**src/rtl/pipe_fwd_chain.sv**
```systemverilog
// In-order result latch chain (EX/MEM/WB style) with stall/bubble, per-stage
// flush, late result fill and a two-port forwarding lookup with busy detect.

module pipe_fwd_stage #(
  parameter int DW = 32,
  parameter int RW = 5,
  parameter int MW = 8
) (
  input  logic          clk,
  input  logic          rst,
  input  logic          nxt_v,
  input  logic [RW-1:0] nxt_rd,
  input  logic          nxt_we,
  input  logic [DW-1:0] nxt_data,
  input  logic          nxt_ok,
  input  logic [MW-1:0] nxt_meta,
  output logic          v,
  output logic [RW-1:0] rd,
  output logic          we,
  output logic [DW-1:0] data,
  output logic          ok,
  output logic [MW-1:0] meta
);
  always_ff @(posedge clk) begin
    if (!rst) begin
      v    <= 1'b0;
      rd   <= '0;
      we   <= 1'b0;
      data <= '0;
      ok   <= 1'b0;
      meta <= '0;
    end else begin
      v    <= nxt_v;
      rd   <= nxt_rd;
      we   <= nxt_we;
      data <= nxt_data;
      ok   <= nxt_ok;
      meta <= nxt_meta;
    end
  end
endmodule

module pipe_fwd_chain #(
  parameter int DW     = 32,
  parameter int RW     = 5,
  parameter int MW     = 8,
  parameter int STAGES = 3,
  parameter int IW     = $clog2(STAGES),
  parameter int OW     = $clog2(STAGES+1)
) (
  input  logic              clk,
  input  logic              rst,
  input  logic              in_valid,
  input  logic [RW-1:0]     in_rd,
  input  logic              in_reg_we,
  input  logic [DW-1:0]     in_data,
  input  logic              in_data_ok,
  input  logic [MW-1:0]     in_meta,
  input  logic              stall,
  input  logic [STAGES-1:0] flush,
  input  logic              late_valid,
  input  logic [IW-1:0]     late_idx,
  input  logic [DW-1:0]     late_data,
  input  logic [RW-1:0]     q_rs1,
  input  logic [RW-1:0]     q_rs2,
  output logic              q1_hit,
  output logic              q1_busy,
  output logic [DW-1:0]     q1_data,
  output logic              q2_hit,
  output logic              q2_busy,
  output logic [DW-1:0]     q2_data,
  output logic              out_valid,
  output logic [RW-1:0]     out_rd,
  output logic              out_reg_we,
  output logic [DW-1:0]     out_data,
  output logic [MW-1:0]     out_meta,
  output logic [OW-1:0]     occ
);
  logic [STAGES-1:0]          vld_pipe, we_q, ok_q, nxt_v, nxt_we, nxt_ok;
  logic [STAGES-1:0][RW-1:0]  rd_q, nxt_rd;
  logic [STAGES-1:0][DW-1:0]  data_q, nxt_data;
  logic [STAGES-1:0][MW-1:0]  meta_q, nxt_meta;
  logic [STAGES-2:0][DW-1:0]  eff_data;
  logic [STAGES-2:0]          eff_ok;
  logic [OW-1:0]              occ_nxt;
  logic                       unused_flush;

  // The last stage retires regardless, so its flush bit has nothing to kill.
  assign unused_flush = flush[STAGES-1];

  for (genvar j = 0; j < STAGES-1; j++) begin : g_fill
    logic fill;
    assign fill        = late_valid && (late_idx == IW'(j)) && vld_pipe[j] && !flush[j];
    assign eff_data[j] = fill ? late_data : data_q[j];
    assign eff_ok[j]   = ok_q[j] | fill;
  end

  for (genvar j = 0; j < STAGES; j++) begin : g_stg
    if (j == 0) begin : g_head
      assign nxt_v[0]    = stall ? (vld_pipe[0] & ~flush[0]) : in_valid;
      assign nxt_rd[0]   = stall ? rd_q[0]     : in_rd;
      assign nxt_we[0]   = stall ? we_q[0]     : in_reg_we;
      assign nxt_data[0] = stall ? eff_data[0] : in_data;
      assign nxt_ok[0]   = stall ? eff_ok[0]   : in_data_ok;
      assign nxt_meta[0] = stall ? meta_q[0]   : in_meta;
    end else begin : g_body
      // Stage 1 takes a bubble while stage 0 is held.
      assign nxt_v[j]    = vld_pipe[j-1] & ~flush[j-1] & !(stall && (j == 1));
      assign nxt_rd[j]   = rd_q[j-1];
      assign nxt_we[j]   = we_q[j-1];
      assign nxt_data[j] = eff_data[j-1];
      assign nxt_ok[j]   = eff_ok[j-1];
      assign nxt_meta[j] = meta_q[j-1];
    end

    pipe_fwd_stage #(.DW(DW), .RW(RW), .MW(MW)) u_stg (
      .clk      (clk),
      .rst      (rst),
      .nxt_v    (nxt_v[j]),
      .nxt_rd   (nxt_rd[j]),
      .nxt_we   (nxt_we[j]),
      .nxt_data (nxt_data[j]),
      .nxt_ok   (nxt_ok[j]),
      .nxt_meta (nxt_meta[j]),
      .v        (vld_pipe[j]),
      .rd       (rd_q[j]),
      .we       (we_q[j]),
      .data     (data_q[j]),
      .ok       (ok_q[j]),
      .meta     (meta_q[j])
    );
  end

  assign out_valid  = vld_pipe[STAGES-1];
  assign out_rd     = rd_q[STAGES-1];
  assign out_reg_we = we_q[STAGES-1];
  assign out_data   = data_q[STAGES-1];
  assign out_meta   = meta_q[STAGES-1];

  logic [1:0][RW-1:0] q_rs;
  logic [1:0]         q_hit, q_busy;
  logic [1:0][DW-1:0] q_data;

  assign q_rs = {q_rs2, q_rs1};

  // Scan oldest to youngest so the youngest match is what remains.
  always_comb begin
    q_hit  = '0;
    q_busy = '0;
    q_data = '0;
    for (int p = 0; p < 2; p++) begin
      if (q_rs[p] != '0) begin
        for (int i = STAGES-1; i >= 0; i--) begin
          if (vld_pipe[i] && we_q[i] && (rd_q[i] == q_rs[p])) begin
            q_hit[p]  = 1'b1;
            q_busy[p] = !ok_q[i];
            q_data[p] = ok_q[i] ? data_q[i] : '0;
          end
        end
      end
    end
  end

  assign q1_hit  = q_hit[0];
  assign q1_busy = q_busy[0];
  assign q1_data = q_data[0];
  assign q2_hit  = q_hit[1];
  assign q2_busy = q_busy[1];
  assign q2_data = q_data[1];

  always_comb begin
    occ_nxt = '0;
    for (int i = 0; i < STAGES; i++) occ_nxt = occ_nxt + OW'(nxt_v[i]);
  end

  always_ff @(posedge clk) begin
    if (!rst) occ <= '0;
    else      occ <= occ_nxt;
  end
endmodule
```
**config.mk**
```make
export PLATFORM = asap7
export DESIGN_NAME = pipe_fwd_chain
export DESIGN_NICKNAME = d
export VERILOG_FILES = /design/src/rtl/pipe_fwd_chain.sv
export SDC_FILE = /design/constraint.sdc
export NUM_CORES = 1
export LEC_CHECK = 0
export ABC_CLOCK_PERIOD_IN_PS = 340
export BUFFER_PORTS_ARGS = -buffer_cell BUFx3_ASAP7_75t_R
export CAP_MARGIN = 40
export CORE_AREA = 1 1 20.3 14.7
export CORNER = TC
export DETAILED_ROUTE_END_ITERATION = 7
export DIE_AREA = 0 0 21.3 15.7
export PLACE_DENSITY = 0.75
export SETUP_SLACK_MARGIN = 40.0
export SLEW_MARGIN = 5
export SYNTH_ARGS = -nofsm -noshare
export SYNTH_HDL_FRONTEND = slang
export SYNTH_SLANG_ARGS = --single-unit
```
**constraint.sdc**
```tcl
# times in ps, capacitances in fF
create_clock -name clk -period 340 [get_ports clk]
set_input_delay 51 -clock clk [delete_from_list [all_inputs] [get_ports clk]]
set_output_delay 51 -clock clk [all_outputs]
set_load 5 [all_outputs]
```
# Word level (Yosys, flattened, before mapping)
# Cells that the tools add are included.
[totals] register_bits=146 in_bits=99 out_inout_bits=117 word_cells=91
[classes] n_addsub=2 eq_ne=7 muxes=32 n_bitwise=7 reduce_logical=24
[op_table] op="32-bit two-way mux" count=14
[op_table] op="5-bit equality test" count=6
[op_table] op="1-bit two-way mux" count=18
[op_table] op="1-bit logical AND" count=15
[op_table] op="5-bit nonzero test" count=2
[op_table] op="1-bit logical NOT" count=6
[op_table] op="1-bit bitwise AND" count=3
[op_table] op="1-bit by 1-bit adder with 2-bit output" count=1
[op_table] op="2-bit by 1-bit adder with 2-bit output" count=1
[op_table] op="2-bit by 1-bit equality test with 1-bit output, second input constant" count=1
[op_table] op="2-bit logical NOT" count=1
[op_table] op="1-bit NOT" count=2
[op_table] op="1-bit OR" count=2

# Longest topological paths before layout
# Gate-level depths: netlist of run 1.
[logic_depth] word_depth=6 mapped_depth=8 mapped_depth_nobuf=5

# By module
# Synthesis of run 1 repeated with hierarchy kept, for this count alone.
[hier_totals] cells_unflattened=1152 area_unflattened_um2=136.513
[by_module_without_submodules] module="pipe_fwd_chain" n_inst=1 cells_each=705 area_each_um2=69.328 seq_area_each_um2=0.583
[by_module_without_submodules] module="pipe_fwd_stage" n_inst=3 cells_each=149 area_each_um2=22.395 seq_area_each_um2=13.997

# Least setup slack after synthesis of run 1
# No wires, ideal clock.
[synth_path] path_type="register -> output" start="register g_stg[0].u_stg.rd[1]" end="output q1_data[0]" arrival_ps=269.5 required_ps=289.0 slack_ps=19.5 stages_incl_launch_ff=7 n_path_buf=1 path_cell_list="DFFHQNx1 XNOR2x2 OR4x2 OR2x6 BUFx6f OA21x2 AOI211x1"
[synth_between] elab_chain_len=4
[synth_lines] element="from (decl)" line_no="18" rtl="output logic [RW-1:0] rd,"
[synth_lines] element="from (signal assigned)" line_no="34" rtl="rd <= nxt_rd;"
[synth_lines] element="5-bit equality test" line_no="154" rtl="if (vld_pipe[i] && we_q[i] && (rd_q[i] == q_rs[p])) begin"
[synth_lines] element="1-bit logical AND" line_no="154"
[synth_lines] element="32-bit two-way mux" line_no="154"
[synth_lines] element="32-bit two-way mux" line_no="152" rtl="if (q_rs[p] != '0) begin"
[synth_lines] element="to (decl)" line_no="68" rtl="output logic [DW-1:0] q1_data,"
# No other way between the ends.

# Final worst setup path of run 1
[layout_path] start="register g_stg[1].u_stg.rd[4]" end="output q2_data[26]"
[layout_between] elab_chain_len=5
[layout_lines] element="from (decl)" line_no="18"
[layout_lines] element="from (signal assigned)" line_no="34"
[layout_lines] element="5-bit equality test" line_no="154"
[layout_lines] element="1-bit logical AND" line_no="154"
[layout_lines] element="32-bit two-way mux (2 in series)" line_no="154"
[layout_lines] element="32-bit two-way mux" line_no="152"
[layout_lines] element="to (decl)" line_no="71" rtl="output logic [DW-1:0] q2_data,"
# No other way between the ends.

==> results of run 1 <==
## stage by stage
step	setup slack (ps)	total power [mW]	util (%)	hold WS, ps	instance area [um2]
CTS	-94.2	1.29	61.8	6.53	160
global route	-107	1.31	62.5	3.14	162
finish	-98.4	1.28	62.5	10.8	162
floorplan	20.9	0.699	-	48.9	128
global placement	-6.05	0.750	56.3	49.0	146
detailed placement	-7.82	0.751	56.3	49.2	146
## cells by family after synthesis
group                      Yosys count  synth area share (%)
and+or+nand+nor                    321                  23.3
AOI/OAI and AO/OA                  315                  28.1
buffers and inverters              220                  11.2
DFF                                146                  33.2
xor gates and xnor gates            31                  4.03
adders and majority gates            1                 0.159
## sequential cells by signal (all words and copies together), names as in the netlist
register          cells
g_stg.u_stg.data     96
g_stg.u_stg.meta     24
g_stg.u_stg.rd       15
g_stg.u_stg.ok        3
g_stg.u_stg.v         3
g_stg.u_stg.we        3
occ                   2
## routing by layer
layer / GRT usage (%) / vias up / routed length, um
M1: - / 3981 / -
M2: 30.6 / 5677 / 1370
M3: 23.3 / 891 / 1580
M4: 4.50 / 146 / 486
M5: 3.39 / 2 / 137
M6: 0 / 0 / 1
M7: 0 / - / 0
## cell usage after synthesis, types with 35 or more instances
library cell and n:
OR3x1 35, AND2x2 43, AND4x1 65, DFFHQNx1 146, AO21x1 36, BUFx2 106
NAND2x1 54, NOR2x1 69, INVx1 92, OA211x2 81, OR2x2 39, OA21x2 127
## worst min-delay path: cells and delay by family
kind	cells	cell delay [ps]
buffers and inverters	2	33
and+or+nand+nor	2	25
## power by group through the flow
stage | Clock [mW] | Sequential [mW] | Combinational, mW
finish | 0.532 | 0.561 | 0.191
global route | 0.553 | 0.561 | 0.198
CTS | 0.535 | 0.561 | 0.189
detailed placement | 0 | 0.578 | 0.173
global placement | 0 | 0.578 | 0.172
floorplan | 0 | 0.575 | 0.124
## cell type report
type / instances / share of cell area, %
clock buffers: 20 / 2.69
clock inverters: 12 / 1.08
inverters: 92 / 2.48
multi-input cells: 671 / 44.5
flip-flops and latches: 146 / 26.3
well taps: 100 / 1.80
repair buffers: 343 / 21.2
## worst min-delay path by stage
stage | cells after the start | end | slack [ps]
2_1_floorplan | 1 | g_stg[2].u_stg.meta[0]$_SDFF_PN0_ | 49
3_5_place_dp | 1 | g_stg[2].u_stg.meta[4]$_SDFF_PN0_ | 49
4_1_cts | 4 | g_stg[1].u_stg.v$_SDFF_PN0_ | 7
3_3_place_gp | 1 | g_stg[2].u_stg.meta[1]$_SDFF_PN0_ | 49
5_1_grt | 3 | g_stg[0].u_stg.rd[3]$_SDFFE_PN0N_ | 3
6_report | 4 | g_stg[1].u_stg.v$_SDFF_PN0_ | 11
## what timing repair did
item                                   4_1_cts  5_1_grt
setup buffers                                9        1
endpoints found under the hold margin       47        0
hold buffers                                48        0
pin swaps                                   70       42
setup endpoints to repair                   68       72
gates resized for setup                    103       27
gates cloned                                10        4
==> out/qor.txt, run 1 <==
outcome: finished with violations
failing checks: setup timing
standard-cell rows: 50
most common cell after layout, fill and taps aside: BUFx3
Core Footprint: 260 um2
Die Span Y: 15.7 um
DR vias: 10697
gpl congestion: 0.589
Clk pin slew, worst setup/hold paths: 18 ps
Required @ worst endpoint: 289 ps
Seq pwr share: 43.7%
DRC: 0
Tightest Pin Transition: 154 ps
Worst path top cell family by delay: compound AO/OA/AOI/OAI gates
Fmax: 2.28 GHz
setup_tns: -6059 ps
Async S/R FF share, synth: 0%
Syn Nets: 1134
Inserted Diodes: 0
PnR worst setup slack: -98.4 ps
Synth cell types: 38
Die ar.: 334 um2
CP cell instances: XNOR2x2 -> OR4x1 -> OA211x2 -> BUFx6f -> AND4x1 -> OA21x2 -> BUFx6f
Crit path depth: 7
Slew headroom: 52.0%
CP most frequent cell: BUFx6f
most frequent cells in the layout: 221 x BUFx3, 143 x DFFHQNx1, 127 x OA21x2, 92 x INVx1, 81 x OA211x2
clk buf depth: 2
Ports: 216
Multi-input gate area: 72.2 um2
Synth warnings: 1
DP HPWL: 2330 um
Worst Path Max Fanout: 8
final setup fails: 68
crit path time final: 438 ps
Port Buf Inserts: 214
Worst R2R Start: g_stg[0].u_stg.v$_SDFF_PN0_
Synth area leader: DFFHQNx1
first-pass GRT wire length: 5230 um
final net count: 1371
CTS buffer count: 17
vias in the first global route: 9470
R2R Path End: g_stg[0].u_stg.data[9]$_SDFF_PN0_
Die W: 21.3 um
Crit-path slowest cell: DFFHQNx2
Worst Hold Launch: stall
crit-path max cell delay: 71 ps
Internal Pwr Total: 0.932 mW
placed cells: 1280
area occupied by registers: 42.6 um2
post-DR vias/cell: 7.73
Routed Wire Length: 3580 um
Gate power share: 14.9%
Final Skew: 5.62 ps
Clock Sink Count: 146
CTS root buffer: BUFx4
Syn Inst Count: 1034
leakage power: 189 nW
Yosys reg bits: 146
final hold viol count: 0
RSZ-0062 raised after global routing: yes
Slew Viols, Final: 0
worst reg2reg path depth: 6
max-cap violations: 0
clock share of power: 41.5%
Worst-Skew Late Latency: 85 ps
ANT nets after route: 0
PD cells: 7920 mW/mm2
total gr overflow: 0
post-synth top area share: 33.2%
Critical Path End: q2_data[26]
reg-to-reg slack, setup: 62 ps
Avg WL per Cell: 2.59 um
switching share of power: 27.4%
top area cells in the synthesized netlist: DFFHQNx1 33%, OA21x2 10%, OA211x2 7.4%
largest net degree at the start of global routing: 66
CTS tree: done
Detailed Routing Iterations Pass 1: 4
CP endpoint kind: output port
critical path startpoint category: flop
Main synth FF type: DFFHQNx1
final critical-path share of the clock period: 129%
VDD IR max: 3.96 mV
layout cell share with drive strength beyond 1: 54.7%
CP arrival: 387 ps
area grow syn2layout: 26.6%
Synth Area per Inst: 0.124 um2
First DRT Iteration DRCs: 208
CP Launch Point: g_stg[1].u_stg.rd[4]$_SDFF_PN0_
final-layout fill cell count: 1314
GRT Total Usage: 12.6%
critical setup path kind: flop to output port
Mapped Area: 128 um2
switching power: 0.352 mW
H-tree Lvls: 4
Buf/Inv on CP: 2
Hold Crit Class: primary input to flop
Initial Utilization: 49.4%
Seq/Total Area, Yosys: 33.2%
Final Non-Filler Cells: 1384
(Power assumes the default switching activity.)
==> inputs of run 2 (changes only) <==
CORE_AREA = 1 1 15.5 19.2   (was 1 1 20.3 14.7)
DIE_AREA = 0 0 16.5 20.2   (was 0 0 21.3 15.7)
PLACE_DENSITY = 0.82   (was 0.75)
==> run 2 against run 1 <==
Effect of this change:
- the flow still finishes with violations (setup timing)
- core utilization shrank 0.41 points
- clock-buffer cell count down 3
- global-route usage decreased by 0.62 points
- non-clock buffer count decreased by 12
- worst hold slack got worse by 6.7 ps
- critical path depth stayed put
- largest power group unchanged
- via count decreased by 3.3%
- sequential cell count unchanged
- sequential share of layout area shrank 0.063 points
- cell count grew 1.4%
- critical endpoint is now q1_data[28]
==> out/qor.txt, run 2 (synthesized netlist as in run 1, its figures left out) <==
Worst Hold Launch: flush[0]
Die Span Y: 20.2 um (+29%)
CTS tree: done
Avg WL per Cell: 2.38 um (-8.0%)
H-tree Lvls: 4 (unchanged)
Worst Path Max Fanout: 11 (+3)
Detailed Routing Iterations Pass 1: 4 (unchanged)
vias in the first global route: 9877 (+4.3%)
final instance area: 163 um2 (+0.21%)
outcome: finished with violations
max-cap violations: 0 (unchanged)
Die W: 16.5 um (-23%)
PnR worst setup slack: -94.3 ps (+4.17 ps)
VDD IR max: 3.90 mV (-1.3%)
GRT Total Usage: 12.0% (-0.62 points)
Port Buf Inserts: 214 (unchanged)
Worst R2R Start: g_stg[1].u_stg.v$_SDFF_PN0_
Clock Sink Count: 146 (unchanged)
final setup fails: 68 (unchanged)
R2R Path End: g_stg[2].u_stg.data[21]$_SDFF_PN0_
standard-cell rows: 67 (+34%)
Hold Crit Class: primary input to flop
Slew headroom: 51.7% (-0.33 points)
pre-CTS setup slack: -7.23 ps (+0.582 ps)
clock share of power: 40.7% (-0.8 points)
post-DR vias/cell: 7.37 (-4.7%)
gpl congestion: 0.561 (-4.7%)
crit path time final: 434 ps (-4.17 ps)
post-placement cell area: 146 um2 (+0.30%)
switching power: 0.378 mW (+7.5%)
layout cell share with drive strength beyond 1: 54.0% (-0.66 points)
switching share of power: 30.0% (+2.6 points)
area grow syn2layout: 26.8%
Routed Wire Length: 3340 um (-6.7%)
ANT nets after route: 0 (unchanged)
Worst Hold End: g_stg[1].u_stg.v$_SDFF_PN0_
most frequent cells in the layout: 218 x BUFx3, 144 x DFFHQNx1, 127 x OA21x2, 92 x INVx1, 81 x OA211x2
critical setup path kind: flop to output port
reg-to-reg slack, setup: 63 ps (+2 ps)
failing checks: setup timing
Internal Pwr Total: 0.882 mW (-5.3%)
Fmax: 2.30 GHz (+0.96%)
final hold viol count: 0 (unchanged)
max reg flops: 96 (unchanged)
hold path cells: 4 (unchanged)
Largest regs: g_stg.u_stg.data (96), g_stg.u_stg.meta (24), g_stg.u_stg.rd (15)
Final Skew: 8.96 ps (+3.34 ps)
Die ar.: 333 um2 (-0.33%)
Worst-Skew Late Latency: 90 ps (+4 ps)
DRC: 0 (unchanged)
most common cell after layout, fill and taps aside: BUFx3
DR vias: 10345 (-3.3%)
final hold slack: 4.01 ps (-6.75 ps)
worst reg2reg path depth: 4 (-2)
Ports: 216 (unchanged)
CTS root buffer: BUFx4
Initial Utilization: 49.0% (-0.43 points)
DP HPWL: 2210 um (-5.2%)
CP arrival: 383 ps (-4 ps)
Slew Viols, Final: 0 (unchanged)
first-pass GRT wire length: 5020 um (-4.1%)
PD cells: 7760 mW/mm2 (-2.0%)
final critical-path share of the clock period: 128% (-1.2 points)
final-layout fill cell count: 1230 (-6.4%)
First DRT Iteration DRCs: 146 (-30%)
Largest Register: g_stg.u_stg.data
CTS buffer count: 17 (unchanged)
Core Footprint: 262 um2 (+0.88%)
Gate power share: 15.0% (about the same)
largest net degree at the start of global routing: 67 (+1.5%)
critical path startpoint category: flop
Tightest Pin Transition: 155 ps (+1.05 ps)
Required @ worst endpoint: 289 ps (about the same)
Design Power: 1.26 mW (-1.8%)
Seq pwr share: 44.4% (+0.7 points)
CP endpoint kind: output port
Clk pin slew, worst setup/hold paths: 21 ps (+3 ps)
leakage power: 183 nW (-2.8%)
RSZ-0062 raised after global routing: yes
total gr overflow: 0 (unchanged)
final net count: 1357 (-1.0%)
Inserted Diodes: 0 (unchanged)
clk buf depth: 2 (unchanged)
[run 2: changes by cell type in the layout (fill, tap and decap cells not counted), sizes merged]
| cell | delta |
|---|---|
| BUF | -15 |
| CKINVDC | +8 |
| INV | -5 |
| AND2 | -1 |
| OR2 | -1 |
[run 2: critical path, cell delays in order, from the launching register on]
cell and delay [ps]:
DFFHQNx1 72, XOR2x1 30, AND5x2 45, AO211x2 44, BUFx6f 29, OR3x1 20
AOI211x1 22, BUFx3 30
[run 2: what timing repair did]
action / 4_1_cts / 5_1_grt
hold buffers: 47 / 0
setup endpoints to repair: 68 / 68
endpoints found under the hold margin: 49 / 0
pin swaps: 34 / 23
resized for setup: 85 / 12
gates cloned: 6 / 2
setup buffers: 10 / 4
[run 2: final cells by class]
cell class              count  area (um2)  share of cell area (%)
multi-input cells         669        71.9                    44.2
flip-flops and latches    146        42.6                    26.2
repair buffers            331        32.8                    20.2
inverters                  92        4.02                    2.48
clock inverters            15        3.97                    2.44
well taps                 134        3.91                    2.40
clock buffers              17        3.37                    2.07
[run 2: power by group through the flow]
| stage | clock network [mW] | registers, mW | logic (mW) |
|---|---|---|---|
| finish | 0.513 | 0.559 | 0.189 |
| global route | 0.533 | 0.560 | 0.196 |
| CTS | 0.515 | 0.560 | 0.186 |
| detailed placement | 0 | 0.577 | 0.172 |
| global placement | 0 | 0.577 | 0.170 |
| floorplan | 0 | 0.575 | 0.124 |
[run 2: per-stage QoR]
stage                     instances  utilization [%]  setup TNS [ps]
after floorplan                1034                -               0
after CTS                      1398             61.7           -5987
after global routing           1404             62.1           -6921
final                          1404             62.1           -6000
after detailed placement       1303             55.9           -69.6
after global placement         1303             55.9           -26.1
[run 2: worst max-delay path by stage]
stage               cells after the start  slack (ps)           to                         startpoint
global route                            7        -108  q1_data[28]    g_stg[1].u_stg.rd[4]$_SDFF_PN0_
finish                                  7         -94  q1_data[28]    g_stg[1].u_stg.rd[4]$_SDFF_PN0_
CTS                                     7         -96   q1_data[1]    g_stg[1].u_stg.rd[4]$_SDFF_PN0_
floorplan                               6          21   q1_data[0]  g_stg[0].u_stg.rd[4]$_SDFFE_PN0N_
global placement                        7          -6   q1_data[1]                           q_rs1[4]
detailed placement                      7          -7   q1_data[1]                           q_rs1[4]
[run 2: layer usage]
| metal | up-vias | GRT usage (%) | wire [um] |
|---|---|---|---|
| M1 | 3950 | - | - |
| M2 | 5444 | 25.7 | 1100 |
| M3 | 817 | 25.3 | 1660 |
| M4 | 134 | 4.08 | 452 |
| M5 | 0 | 3.31 | 127 |
| M6 | 0 | 0 | 0 |
| M7 | - | 0 | 0 |
